`config.mk`:
```
export PLATFORM = asap7
export DESIGN_NAME = multi_pwm_generator
export DESIGN_NICKNAME = d
export VERILOG_FILES = /design/src/rtl/pwm_pkg.sv /design/src/rtl/pwm_deadtime_insert.sv /design/src/rtl/multi_pwm_generator.sv
export SDC_FILE = /design/constraint.sdc
export NUM_CORES = 1
export LEC_CHECK = 0
export ABC_AREA = 1
export BUFFER_PORTS_ARGS = -buffer_cell BUFx2_ASAP7_75t_R
export CAP_MARGIN = 10
export CORE_MARGIN = 1.5
export CORE_UTILIZATION = 62
export CORNER = TC
export DETAILED_ROUTE_END_ITERATION = 8
export HOLD_SLACK_MARGIN = 2.0
export PLACE_DENSITY = 0.84
export SYNTH_ARGS = -nofsm -noshare
export SYNTH_HDL_FRONTEND = slang
export SYNTH_SLANG_ARGS = --single-unit
export TNS_END_PERCENT = 50
```
`constraint.sdc`:
```
# times in ps, capacitances in fF
create_clock -name clk -period 560 [get_ports clk]
set_input_delay 112 -clock clk [delete_from_list [all_inputs] [get_ports clk]]
set_output_delay 112 -clock clk [all_outputs]
set_load 2 [all_outputs]
```
`src/rtl/pwm_pkg.sv`:
```
// Shared types and constants for the multi-channel PWM timer.
package pwm_pkg;

  typedef enum logic {
    PWM_EDGE   = 1'b0,
    PWM_CENTER = 1'b1
  } pwm_mode_t;

  localparam int unsigned MIN_PERIOD = 2;

endpackage

```
`src/rtl/pwm_deadtime_insert.sv`:
```
// Dead-time stage for one channel: each gate rises only after raw has been stable at its level
// for DEAD_CYCLES prior cycles, so the complementary pair is never high together.
module pwm_deadtime_insert #(
  parameter int unsigned DEAD_CYCLES = 8
) (
  input  logic clk,
  input  logic rstn,
  input  logic raw,
  output logic pwm,
  output logic pwm_n
);

  localparam int unsigned CW = (DEAD_CYCLES > 0) ? $clog2(DEAD_CYCLES + 1) : 1;
  localparam logic [CW-1:0] Dead = CW'(DEAD_CYCLES);

  logic [CW-1:0] run_q, run_d;
  logic          prev_q;
  logic          settled;
  logic          pwm_q, pwm_n_q;

  // run_q counts how many earlier cycles raw already held its current level (saturating).
  always_comb begin
    settled = (raw == prev_q) && (run_q >= Dead);
    if (raw != prev_q) begin
      run_d = CW'(1);
    end else if (run_q < Dead) begin
      run_d = run_q + CW'(1);
    end else begin
      run_d = run_q;
    end
  end

  always_ff @(posedge clk) begin
    if (!rstn) begin
      run_q   <= '0;
      prev_q  <= 1'b0;
      pwm_q   <= 1'b0;
      pwm_n_q <= 1'b0;
    end else begin
      run_q   <= run_d;
      prev_q  <= raw;
      pwm_q   <= raw & settled;
      pwm_n_q <= ~raw & settled;
    end
  end

  assign pwm   = pwm_q;
  assign pwm_n = pwm_n_q;

endmodule

```
`src/rtl/multi_pwm_generator.sv`:
```
// Multi-channel PWM timer: shared edge/center counter, shadowed config applied at period boundary.
// Define PWM_DEADTIME_EN to insert dead time between the complementary gate outputs.
module multi_pwm_generator
  import pwm_pkg::*;
#(
  parameter int unsigned NUM_CH         = 2,
  parameter int unsigned CNT_WIDTH      = 16,
  parameter int unsigned DEFAULT_PERIOD = 1000,
  parameter int unsigned DEAD_CYCLES    = 8
) (
  input  logic                        clk,
  input  logic                        rstn,
  input  logic                        cfg_valid,
  output logic                        cfg_ready,
  input  logic [CNT_WIDTH-1:0]        cfg_period,
  input  logic [NUM_CH*CNT_WIDTH-1:0] cfg_duty,
  input  pwm_mode_t                   cfg_mode,
  output logic [NUM_CH-1:0]           pwm,
  output logic [NUM_CH-1:0]           pwm_n,
  output logic                        period_end
);

  typedef logic [NUM_CH-1:0][CNT_WIDTH-1:0] duty_vec_t;

  localparam logic [CNT_WIDTH-1:0] MinP = CNT_WIDTH'(MIN_PERIOD);
  localparam logic [CNT_WIDTH-1:0] DefP = CNT_WIDTH'(DEFAULT_PERIOD);
  localparam logic [CNT_WIDTH-1:0] One  = CNT_WIDTH'(1);

  logic [CNT_WIDTH-1:0] cnt_q, cnt_d;
  logic                 cnt_up_q, cnt_up_d;
  logic [CNT_WIDTH-1:0] period_q, period_d, sh_period_q, sh_period_d;
  duty_vec_t            duty_q, duty_d, sh_duty_q, sh_duty_d;
  pwm_mode_t            mode_q, mode_d, sh_mode_q, sh_mode_d;
  logic                 pending_q, pending_d;
  logic                 period_end_q;
  logic [CNT_WIDTH-1:0] cfg_period_clamped;
  logic                 boundary, accept;
  logic [NUM_CH-1:0]    raw;

  assign cfg_ready          = rstn & ~pending_q;
  assign accept             = cfg_valid & cfg_ready;
  assign cfg_period_clamped = (cfg_period < MinP) ? MinP : cfg_period;
  assign boundary           = (mode_q == PWM_EDGE) ? (cnt_q == period_q - One)
                                                   : (!cnt_up_q && (cnt_q == '0));

  always_comb begin
    cnt_d       = cnt_q;
    cnt_up_d    = cnt_up_q;
    period_d    = period_q;
    duty_d      = duty_q;
    mode_d      = mode_q;
    sh_period_d = sh_period_q;
    sh_duty_d   = sh_duty_q;
    sh_mode_d   = sh_mode_q;
    pending_d   = pending_q;

    if (boundary) begin
      cnt_d    = '0;
      cnt_up_d = 1'b1;
      // A word accepted in the boundary cycle bypasses the shadow set entirely.
      if (accept) begin
        period_d = cfg_period_clamped;
        duty_d   = cfg_duty;
        mode_d   = cfg_mode;
      end else if (pending_q) begin
        period_d = sh_period_q;
        duty_d   = sh_duty_q;
        mode_d   = sh_mode_q;
      end
      pending_d = 1'b0;
    end else begin
      if (mode_q == PWM_EDGE) begin
        cnt_d = cnt_q + One;
      end else if (!cnt_up_q) begin
        cnt_d = cnt_q - One;
      end else if (cnt_q == period_q - One) begin
        cnt_up_d = 1'b0;  // peak value is held for a second cycle while turning around
      end else begin
        cnt_d = cnt_q + One;
      end
      if (accept) begin
        sh_period_d = cfg_period_clamped;
        sh_duty_d   = cfg_duty;
        sh_mode_d   = cfg_mode;
        pending_d   = 1'b1;
      end
    end
  end

  always_ff @(posedge clk) begin
    if (!rstn) begin
      cnt_q        <= '0;
      cnt_up_q     <= 1'b1;
      period_q     <= DefP;
      duty_q       <= '0;
      mode_q       <= PWM_EDGE;
      sh_period_q  <= DefP;
      sh_duty_q    <= '0;
      sh_mode_q    <= PWM_EDGE;
      pending_q    <= 1'b0;
      period_end_q <= 1'b0;
    end else begin
      cnt_q        <= cnt_d;
      cnt_up_q     <= cnt_up_d;
      period_q     <= period_d;
      duty_q       <= duty_d;
      mode_q       <= mode_d;
      sh_period_q  <= sh_period_d;
      sh_duty_q    <= sh_duty_d;
      sh_mode_q    <= sh_mode_d;
      pending_q    <= pending_d;
      period_end_q <= boundary;
    end
  end

  always_comb begin
    raw = '0;
    for (int i = 0; i < NUM_CH; i++) begin
      raw[i] = (cnt_q < duty_q[i]);
    end
  end

  assign period_end = period_end_q;

`ifdef PWM_DEADTIME_EN
  for (genvar i = 0; i < NUM_CH; i++) begin : g_dt
    pwm_deadtime_insert #(
      .DEAD_CYCLES(DEAD_CYCLES)
    ) u_dt (
      .clk  (clk),
      .rstn (rstn),
      .raw  (raw[i]),
      .pwm  (pwm[i]),
      .pwm_n(pwm_n[i])
    );
  end
`else
  logic [NUM_CH-1:0] pwm_q, pwm_n_q;

  always_ff @(posedge clk) begin
    if (!rstn) begin
      pwm_q   <= '0;
      pwm_n_q <= '0;
    end else begin
      pwm_q   <= raw;
      pwm_n_q <= ~raw;
    end
  end

  assign pwm   = pwm_q;
  assign pwm_n = pwm_n_q;
`endif

endmodule

```
**After elaboration in Yosys (flattened, before gate mapping)**

Index checks and enable logic that the tools add are counted.

- Register bits: 121
- Bits of input ports: 52
- Logic and storage cells: 48

- $add $sub $neg: 3
- Equality and inequality tests: 2
- Bitwise logic cells: 6
- Reductions and logical operators: 7
- Order comparisons: 3
- Mux-type cells: 13

Operators with widths:

| operator | number |
|---|---|
| 16-bit two-way mux | 6 |
| 32-bit two-way mux | 2 |
| 16-bit less-than comparator | 2 |
| 16-bit by 1-bit subtractor with 16-bit output, second input constant | 2 |
| 16-bit by 1-bit adder with 16-bit output, second input constant | 1 |
| 16-bit == test | 1 |
| 16-bit logical NOT | 1 |
| 16-bit by 2-bit less-than comparator with 1-bit output, second input constant | 1 |
| 1-bit two-way mux | 5 |
| 2-bit AND reduction | 2 |
| 3-bit != test, second input constant | 1 |
| 1-bit inverter | 3 |
| 1-bit bitwise AND | 2 |
| 2-bit inverter | 1 |
| 2-bit nonzero test | 1 |
| 2-bit OR reduction | 1 |
| 1-bit logical AND | 1 |
| 1-bit logical NOT | 1 |

**Logic depth before layout (Yosys ltp)**

Gate-level depths: netlist (run 1).

- Depth in word-level cells: 5
- Mapped depth: 16
- Gate-level depth less buffers: 14

**Least setup slack after synthesis (run 1)**

OpenSTA, ideal clock, no wires.

- Kind: register -> register
- Start: reg period_q[4]
- End: reg cnt_q[10]
- Period minus slack after synthesis: 421.5 ps
- Required time: 539.4 ps
- Data arrival time: 400.9 ps
- Stages on the path, launching flop included: 16
- Slack: 138.5 ps
- Path buffers: 2
- Cells stage by stage: DFFHQNx1 > NAND2x2 > NOR2x2 > NAND2x2 > NOR2x2 > INVx2 > AOI21x1 > INVx1 > AOI21x1 > NAND2x2 > NOR2x2 > AOI21x1 > BUFx6f > NAND2x2 > BUFx12f > AOI21x1

- Cells in the longest elaborated chain, start to end: 4

RTL lines:

| element | line | RTL |
|---|---|---|
| from (decl) | multi_pwm_generator.sv:31 | `logic [CNT_WIDTH-1:0] period_q, period_d, sh_period_q, sh_period_d;` |
| from (signal assigned) | multi_pwm_generator.sv:94 | `period_q <= DefP;` |
| from (signal assigned) | multi_pwm_generator.sv:105 | `period_q <= period_d;` |
| 16-bit by 1-bit subtractor with 16-bit output * | multi_pwm_generator.sv:43, multi_pwm_generator.sv:76 |  |
| 16-bit == test * | multi_pwm_generator.sv:43, multi_pwm_generator.sv:76 |  |
| 1-bit two-way mux | multi_pwm_generator.sv:43 | `assign boundary = (mode_q == PWM_EDGE) ? (cnt_q == period_q - One)` |
| 2-bit OR reduction (no line) | - |  |
| to (signal assigned) | multi_pwm_generator.sv:103 | `cnt_q <= cnt_d;` |
| to (decl) | multi_pwm_generator.sv:29 | `logic [CNT_WIDTH-1:0] cnt_q, cnt_d;` |

Mark *: on every way between the ends. The rest lies on a longest branch, timed or not.
A chain may end at the register's enable or synchronous reset.

**Worst setup path in the final report (run 1)**

- Start: reg period_q[1]
- End: reg sh_duty_q[29] (netlist name)

- Cells in the longest elaborated chain, start to end: 5

RTL lines:

| element | line | RTL |
|---|---|---|
| 16-bit by 1-bit subtractor with 16-bit output | multi_pwm_generator.sv:43 |  |
| 16-bit == test | multi_pwm_generator.sv:43 |  |
| 1-bit two-way mux | multi_pwm_generator.sv:43 |  |
| 1-bit inverter (no line) | - |  |
| 2-bit AND reduction (no line) | - |  |
| to (signal assigned) | multi_pwm_generator.sv:109 | `sh_duty_q <= sh_duty_d;` |
| to (decl) | multi_pwm_generator.sv:32 | `duty_vec_t duty_q, duty_d, sh_duty_q, sh_duty_d;` |

No other way between the ends.

==> impl_metrics.json, run 1 <==
{
  "synthTopCellsByArea": "DFFHQNx1, AOI21x1, OAI21x1, NAND3x1, NAND2x1",
  "setup_viol": 0,
  "period_minus_slack_ps": 516,
  "syn-cell-area_um2": 136,
  "synth_top_area_cell": "DFFHQNx1",
  "synth_seq_area_share_pct": 25.9,
  "p_per_area_nw_per_um2": 4340,
  "final_util_pct": 67.1,
  "grt_overflow": 0,
  "clk_pin_slew_ps": 15,
  "grt_pass1_wl_um": 4140,
  "syn-instance-count": 1144,
  "max-cap-violations": 0,
  "num_vias": 9340,
  "cts_max_level": 4,
  "relSlewSlack_pct": 31.2,
  "r2r-end": "sh_duty_q[29]",
  "p_leak_nw": 133,
  "numCtsBuffers": 17,
  "r2r_cells": 14,
  "rsz0062_at_grt": "no",
  "die_w_um": 17.8,
  "final_cell_mix": "INVx1, AOI21x1, NAND2x1",
  "path_max_fanout": 50,
  "drv_slew": 0,
  "cts_hold_buf": 0,
  "status": "complete, no violations",
  "tightest_slew_ps": 220,
  "ir_worst_vdd_uv": 1850,
  "start_util_pct": 63.3,
  "rows": 54,
  "cp-start-kind": "register",
  "cp.required_ps": 623,
  "drc": 0,
  "p_seq_share_pct": 43.0,
  "clkSinkCount": 121,
  "wl_m3_um": 1260,
  "critPathCaptureType": "register",
  "die_y_um": 17.8,
  "p_sw_uw": 173,
  "wl_m2_um": 989,
  "clock_latency_ps": 85,
  "critical_path_arrival_ps": 579,
  "dp_slack_ps": 62.8,
  "drive_above_1_share_pct": 15.9,
  "yosys_most_used_dff": "DFFHQNx1",
  "dpl.cell_count": 1251,
  "post_dp_cell_area_um2": 139,
  "fin_area_um2": 145,
  "worst-r2r-setup-slack_ps": 44,
  "hp-start": "sh_period_q[7]",
  "port_buffers": 57,
  "synth_top_cell_area_share_pct": 25.9,
  "routed_via_density": 7.28,
  "hold_class": "reg -> reg",
  "hold_depth": 1,
  "grt_max_degree": 72,
  "async_reset_ff_share_pct": 0,
  "worst_hold_slack_ps": 51.5,
  "synth_nets": 1196,
  "p_sw_share_pct": 27.6,
  "nNetsFinal": 1214,
  "grtUsageTotal_pct": 9.77,
  "diodes": 0,
  "drt_pass1_iterations": 6,
  "num_io_pins": 58,
  "final_hold_viol_count": 0,
  "tritoncts": "built",
  "post-route-period-util_pct": 92.1,
  "drt_wl_total_um": 2550,
  "final.setup_skew_ps": 6.52,
  "fmax_ghz": 1.94,
  "p_clk_share_pct": 44.7,
  "wire_per_inst_um": 1.98,
  "setup_ws_ps": 44.2,
  "m4_length_um": 226,
  "area_growth_pct": 6.06,
  "worstSetupPathType": "reg -> reg",
  "cts_root_buf": "BUFx4",
  "fin_setup_tns_ps": 0,
  "min_to": "sh_period_q[7]",
  "cts_resized": 0,
  "p_total_uw": 628,
  "clock_path_buffers": 2,
  "gp_congestion": 0.585,
  "avgSynthCellArea_um2": 0.119,
  "combPwrFrac_pct": 12.3,
  "ys_seq_elements": 121,
  "drtIter0Drc": 220,
  "hpwl_um": 1910,
  "rr_startpoint": "period_q[1]",
  "yosys_warnings": 1,
  "placeableCoreArea_um2": 216,
  "stdcell_count": 1283,
  "die-area_um2": 318,
  "cts_setup_buffers": 0,
  "ant_nets": 0,
  "p_int_uw": 455,
  "synth.distinct_cells": 36,
  "final_common_cell": "INVx1",
  "grt_pass1_vias": 8624
}
per-layer routing:
| metal | GRT usage, % | part of all wire (%) |
|---|---|---|
| M2 | 23.0 | 39 |
| M4 | 2.50 | 8.9 |
| M7 | 0 | 0 |
| M5 | 2.26 | 2.6 |
| M3 | 19.7 | 50 |
| M6 | 0 | 0 |
critical path, stage by stage, from the launching register on:
cell	delay, ps
DFFHQNx1	78
NAND2x2	34
NOR2x2	50
NAND2x2	43
NOR2x2	22
INVx2	19
AOI21x1	17
INVx1	18
AOI21x1	16
NAND2x2	20
NOR2x2	24
AOI21x1	32
BUFx10	50
NAND3x1	21
AOI21x1	16
logic make-up after synthesis:
kind of cell / after synthesis / share of synthesized area [%]
xor+xnor: 32 / 3.76
buf+inv: 238 / 9.96
fa+ha+maj: 1 / 0.0961
compound gates: 366 / 30.0
flops: 121 / 25.9
simple gates: 386 / 30.3
worst max path at each step:
stage               depth (start not counted)  slack [ps]        start              end
CTS                                        14          59  period_q[1]    sh_duty_q[28]
detailed placement                         14          63  period_q[1]    sh_duty_q[27]
floorplan                                  15         138  period_q[4]        cnt_q[10]
global placement                           14          71  period_q[1]  sh_period_q[15]
global route                               14          34  period_q[1]    sh_duty_q[29]
finish                                     14          44  period_q[1]    sh_duty_q[29]
power groups by stage:
stage | Clock (mW) | Sequential (mW) | Combinational (mW)
after floorplan | 0 | 0.276 | 0.0658
after global placement | 0 | 0.278 | 0.0764
after detailed placement | 0 | 0.278 | 0.0769
after CTS | 0.282 | 0.270 | 0.0772
after global routing | 0.291 | 0.270 | 0.0806
final | 0.281 | 0.270 | 0.0773
synth_stat cells (2+ instances only):
cell type    n
NOR2x1     107
AO32x1       2
NOR3x1      13
AND3x1      20
DFFHQNx1   121
OR4x1        3
NOR2x2       5
XOR2x2      24
BUFx3       13
NAND3x1     76
OR3x1        6
NAND2x1    126
INVx1      160
AOI21x1    135
XNOR2x2      8
AO22x1       9
OA21x2       9
NAND2x2      8
BUFx12f      2
AND4x1       4
OA211x2      4
OAI21x1    125
BUFx2       56
BUFx4f       3
AOI22x1      8
BUFx6f       3
AO21x1      71
AND2x2      15
registers in the layout, summed over array words and instances (netlist names):
| register | count |
|---|---|
| cnt_q | 16 |
| cnt_up_q | 1 |
| duty_q | 32 |
| mode_q | 1 |
| pending_q | 1 |
| period_end | 1 |
| period_q | 16 |
| pwm | 2 |
| pwm_n | 2 |
| sh_duty_q | 32 |
| sh_mode_q | 1 |
| sh_period_q | 16 |
area by class of cell:
type	instances	area (um^2)
inverters	161	7.12
clock buffers	22	4.17
multi-input cells	785	87.6
fillers	1072	71.0
clock inverters	10	1.20
flip-flops and latches	121	35.3
well taps	108	3.15
repair buffers	76	6.23
No activity file was read; power rests on OpenSTA's default activity.
==> run 2: changes to the inputs <==
CORE_ASPECT_RATIO = 1.2   (was default)
==> impl_metrics.json, run 2 (synthesized netlist as in run 1, its figures left out) <==
{
  "start_util_pct": 63.5,
  "clock_latency_ps": 85,
  "fmax_ghz": 1.93,
  "placeableCoreArea_um2": 215,
  "num_io_pins": 58,
  "setup_ws_ps": 42.3,
  "numCtsBuffers": 17,
  "cp.required_ps": 627,
  "period_minus_slack_ps": 518,
  "grtUsageTotal_pct": 9.85,
  "stdcell_count": 1292,
  "max-cap-violations": 0,
  "nNetsFinal": 1213,
  "cts_max_level": 4,
  "ir_worst_vdd_uv": 1980,
  "final_common_cell": "INVx1",
  "clock_path_buffers": 2,
  "clk_pin_slew_ps": 16,
  "cts_resized": 0,
  "fin_area_um2": 146,
  "wire_per_inst_um": 2.01,
  "setup_viol": 0,
  "area_growth_pct": 6.82,
  "status": "complete, but fails checks",
  "cts_hold_buf": 0,
  "dp_slack_ps": 61.7,
  "cts_setup_buffers": 0,
  "worstSetupPathType": "reg -> reg",
  "rows": 59,
  "drt_pass1_iterations": 4,
  "p_leak_nw": 134,
  "grt_overflow": 0,
  "hold_class": "reg -> reg",
  "hpwl_um": 1920,
  "relSlewSlack_pct": -14.9,
  "cts_root_buf": "BUFx4",
  "drtIter0Drc": 169,
  "num_vias": 9436,
  "final_hold_viol_count": 0,
  "grt_pass1_wl_um": 4160,
  "grt_pass1_vias": 8582,
  "fin_setup_tns_ps": 0,
  "violations": "slew limit",
  "critPathCaptureType": "register",
  "die-area_um2": 319,
  "cp-start-kind": "register",
  "dpl.cell_count": 1260,
  "critical_path_arrival_ps": 585,
  "gp_congestion": 0.585,
  "clkSinkCount": 121,
  "post_dp_cell_area_um2": 140,
  "port_buffers": 57,
  "final_cell_mix": "INVx1, AOI21x1, NAND2x1",
  "drt_wl_total_um": 2590,
  "die_w_um": 16.5,
  "drc": 0,
  "die_y_um": 19.3,
  "tightest_slew_ps": 368,
  "routed_via_density": 7.30,
  "drv_slew": 56,
  "tritoncts": "built",
  "ant_nets": 0,
  "diodes": 0,
  "post-route-period-util_pct": 92.4,
  "final.setup_skew_ps": 6.07,
  "path_max_fanout": 35,
  "rsz0062_at_grt": "no",
  "p_per_area_nw_per_um2": 4510,
  "top_regs": "duty_q: 32 flops, sh_duty_q: 32 flops",
  "grt_max_degree": 131,
  "drive_above_1_share_pct": 15.8
}
[run 2: critical path: stages, from the launching register on]
cell and delay, ps:
DFFHQNx1 79, NAND2x2 36, NOR2x2 51, NAND2x2 43, NOR2x2 22, INVx2 19, AOI21x1 17, INVx1 18
AOI21x1 16, NAND2x2 20, NOR2x2 24, AOI21x1 38, BUFx6f 49, NAND3x1 20, AOI21x1 18
[run 2: per-stage QoR]
step	hold slack [ps]	power [mW]	util, %
6_report	51.7	0.657	67.8
5_1_grt	50.2	0.670	67.8
4_1_cts	51.7	0.658	67.8
3_5_place_dp	51.8	0.355	64.9
3_3_place_gp	51.2	0.354	64.9
2_1_floorplan	50.3	0.342	-
[run 2: path summary, 6_finish.rpt]
| path | startpoint | end | slack [ps] | depth (start not counted) |
|---|---|---|---|---|
| min reg2reg | sh_period_q[5] | sh_period_q[5] | 52 | 1 |
| max | period_q[1] | sh_duty_q[2] | 42 | 14 |
| min | sh_period_q[5] | sh_period_q[5] | 52 | 1 |
| max reg2reg | period_q[1] | sh_duty_q[2] | 42 | 14 |
[run 2: area by class of cell]
type                            count  area (um^2)
Fill cell                        1085         69.3
Inverter                          161         7.12
Clock inverter                     11         1.62
Clock buffer                       21         4.52
Tap cell                          118         3.44
Multi-Input combinational cell    785         87.6
Sequential cell                   121         35.3
Timing Repair Buffer               75         6.20
[run 2: report_power, final]
group          switching (mW)  total, mW  leakage [nW]  internal (mW)
Clock                   0.127      0.309          8.36          0.182
Combinational          0.0496     0.0784          99.1         0.0287
Sequential            0.00534      0.270          26.6          0.264
Total                   0.182      0.657           134          0.476
[run 2: layer usage]
| metal | wire length (um) | global-route usage (%) | part of all wire [%] | up-vias |
|---|---|---|---|---|
| M1 | - | - | - | 3769 |
| M2 | 933 | 21.7 | 36 | 5131 |
| M3 | 1360 | 21.4 | 53 | 474 |
| M4 | 227 | 2.06 | 8.8 | 62 |
| M5 | 69 | 2.33 | 2.7 | 0 |
| M6 | 0 | 0 | 0 | 0 |
| M7 | 0 | 0 | 0 | - |
==> run 3: changes to the inputs <==
CORE_UTILIZATION = 56   (was 62)
GPL_ROUTABILITY_DRIVEN = 0   (was default)
PLACE_DENSITY = 0.8   (was 0.84)
clock period = 415 ps   (was 560 ps; I/O delays follow)
==> impl_metrics.json, run 3 (synthesized netlist as in run 1, its figures left out) <==
{
  "ff_latch_area_um2": 35.3,
  "grt_overflow": 0,
  "tightest_slew_ps": 291,
  "p_leak_nw": 158,
  "fillCellCount": 1137,
  "worst_hold_slack_ps": 27.3,
  "die-area_um2": 347,
  "wl_m3_um": 1470,
  "placeableCoreArea_um2": 238,
  "die_y_um": 20.1,
  "clock_path_buffers": 2,
  "critical_path.startpoint": "period_q[3]",
  "final_common_cell": "INVx1",
  "m4_length_um": 232,
  "grt_pass1_vias": 9004,
  "p_per_area_nw_per_um2": 5740,
  "status": "complete, but fails checks",
  "max-cap-violations": 0,
  "clkSinkCount": 121,
  "fin_setup_tns_ps": -2.02,
  "fmax_ghz": 2.40,
  "clock_latency_ps": 85,
  "hpwl_um": 2040,
  "drv_slew": 0,
  "ant_nets": 0,
  "grtUsageTotal_pct": 9.37,
  "relSlewSlack_pct": 8.98,
  "wire_per_inst_um": 2.00,
  "routed_via_density": 7.10,
  "setup_viol": 1,
  "final_hold_viol_count": 0,
  "final_cell_mix": "INVx1, AOI21x1, NAND2x1, OAI21x1, DFFHQNx1",
  "rsz0062_at_grt": "yes",
  "hp-start": "cfg_duty[19]",
  "rr_startpoint": "period_q[3]",
  "multiInputGateArea_um2": 89.8,
  "setup_ws_ps": -2.02,
  "hold_class": "in -> reg",
  "drt_pass1_iterations": 4,
  "worstSetupPathType": "reg -> reg",
  "drt_wl_total_um": 2740,
  "area_growth_pct": 14.8,
  "diodes": 0,
  "clk_pin_slew_ps": 14,
  "port_buffers": 57,
  "ir_worst_vdd_uv": 2690,
  "top_regs": "duty_q: 32 flops, sh_duty_q: 32 flops",
  "cp.required_ps": 478,
  "nNetsFinal": 1291,
  "rows": 62,
  "dr.max_layer_used": "M7",
  "grt_pass1_wl_um": 4280,
  "die_w_um": 17.3,
  "cts_max_level": 4,
  "cts_root_buf": "BUFx4",
  "dp_slack_ps": -1.43,
  "drive_above_1_share_pct": 22.8,
  "violations": "setup timing",
  "critPathCaptureType": "register",
  "grt_max_degree": 130,
  "critical_path_arrival_ps": 480,
  "wl_m2_um": 958,
  "drtIter0Drc": 162,
  "drc": 0,
  "num_io_pins": 58,
  "post-route-period-util_pct": 100,
  "path_max_fanout": 11,
  "numCtsBuffers": 17,
  "period_minus_slack_ps": 417,
  "final.setup_skew_ps": 5.14,
  "cp-start-kind": "register",
  "tritoncts": "built",
  "start_util_pct": 57.4,
  "num_vias": 9753
}
==> run 3: area by class of cell <==
type / count / area share, %
clock inverter: 2 / 0.0930
timing repair buffer: 153 / 9.61
multi-input combinational: 785 / 57.3
sequential: 121 / 22.5
clock buffer: 28 / 3.57
tap: 124 / 2.31
inverter: 161 / 4.58
==> run 3: worst paths after layout <==
| path | endpoint | slack (ps) | cells after the start |
|---|---|---|---|
| setup / recovery | sh_period_q[1] | -2 | 14 |
| hold / removal | sh_duty_q[19] | 27 | 3 |
| setup reg to reg | sh_period_q[1] | -2 | 14 |
| hold reg to reg | sh_period_q[8] | 51 | 1 |
==> run 3: critical path, stage by stage, from the launching register on <==
cell      delay, ps
DFFHQNx1         55
NAND2x1          26
NOR2x2           31
NAND2x2          31
NOR3x1           25
XOR2x2           47
AOI21x1          15
NAND2x2          23
NOR2x2           17
AOI21x1          17
BUFx6f           25
BUFx6f           20
BUFx10           28
NAND3x1          12
AOI21x1          16
==> run 3: metrics by stage <==
| stage | instances | util, % | instance area [um^2] | power, mW |
|---|---|---|---|---|
| floorplan | 1144 | - | 136 | 0.462 |
| global placement | 1320 | 61.2 | 146 | 0.483 |
| detailed placement | 1320 | 61.2 | 146 | 0.484 |
| CTS | 1355 | 64.9 | 154 | 0.900 |
| global route | 1374 | 65.9 | 157 | 0.917 |
| finish | 1374 | 65.9 | 157 | 0.900 |
==> run 3: repair_timing <==
item / in CTS / in global routing
resized for setup: 15 / 19
pin swaps: 2 / 20
hold buffers: 0 / 0
setup endpoints to repair: 37 / 96
gates cloned: 2 / 2
setup buffers: 3 / 17
==> run 3: routing by layer <==
metal / global-route usage [%] / vias up
M7: 0.129 / -
M6: 0.0711 / 2
M5: 2.47 / 2
M4: 1.85 / 59
M3: 20.5 / 499
M2: 20.2 / 5283
M1: - / 3908
==> run 3: where the power goes <==
part / total (mW) / switching [mW] / internal, mW
logic: 0.115 / 0.0709 / 0.0440
registers: 0.364 / 0.00659 / 0.358
clock network: 0.420 / 0.143 / 0.278
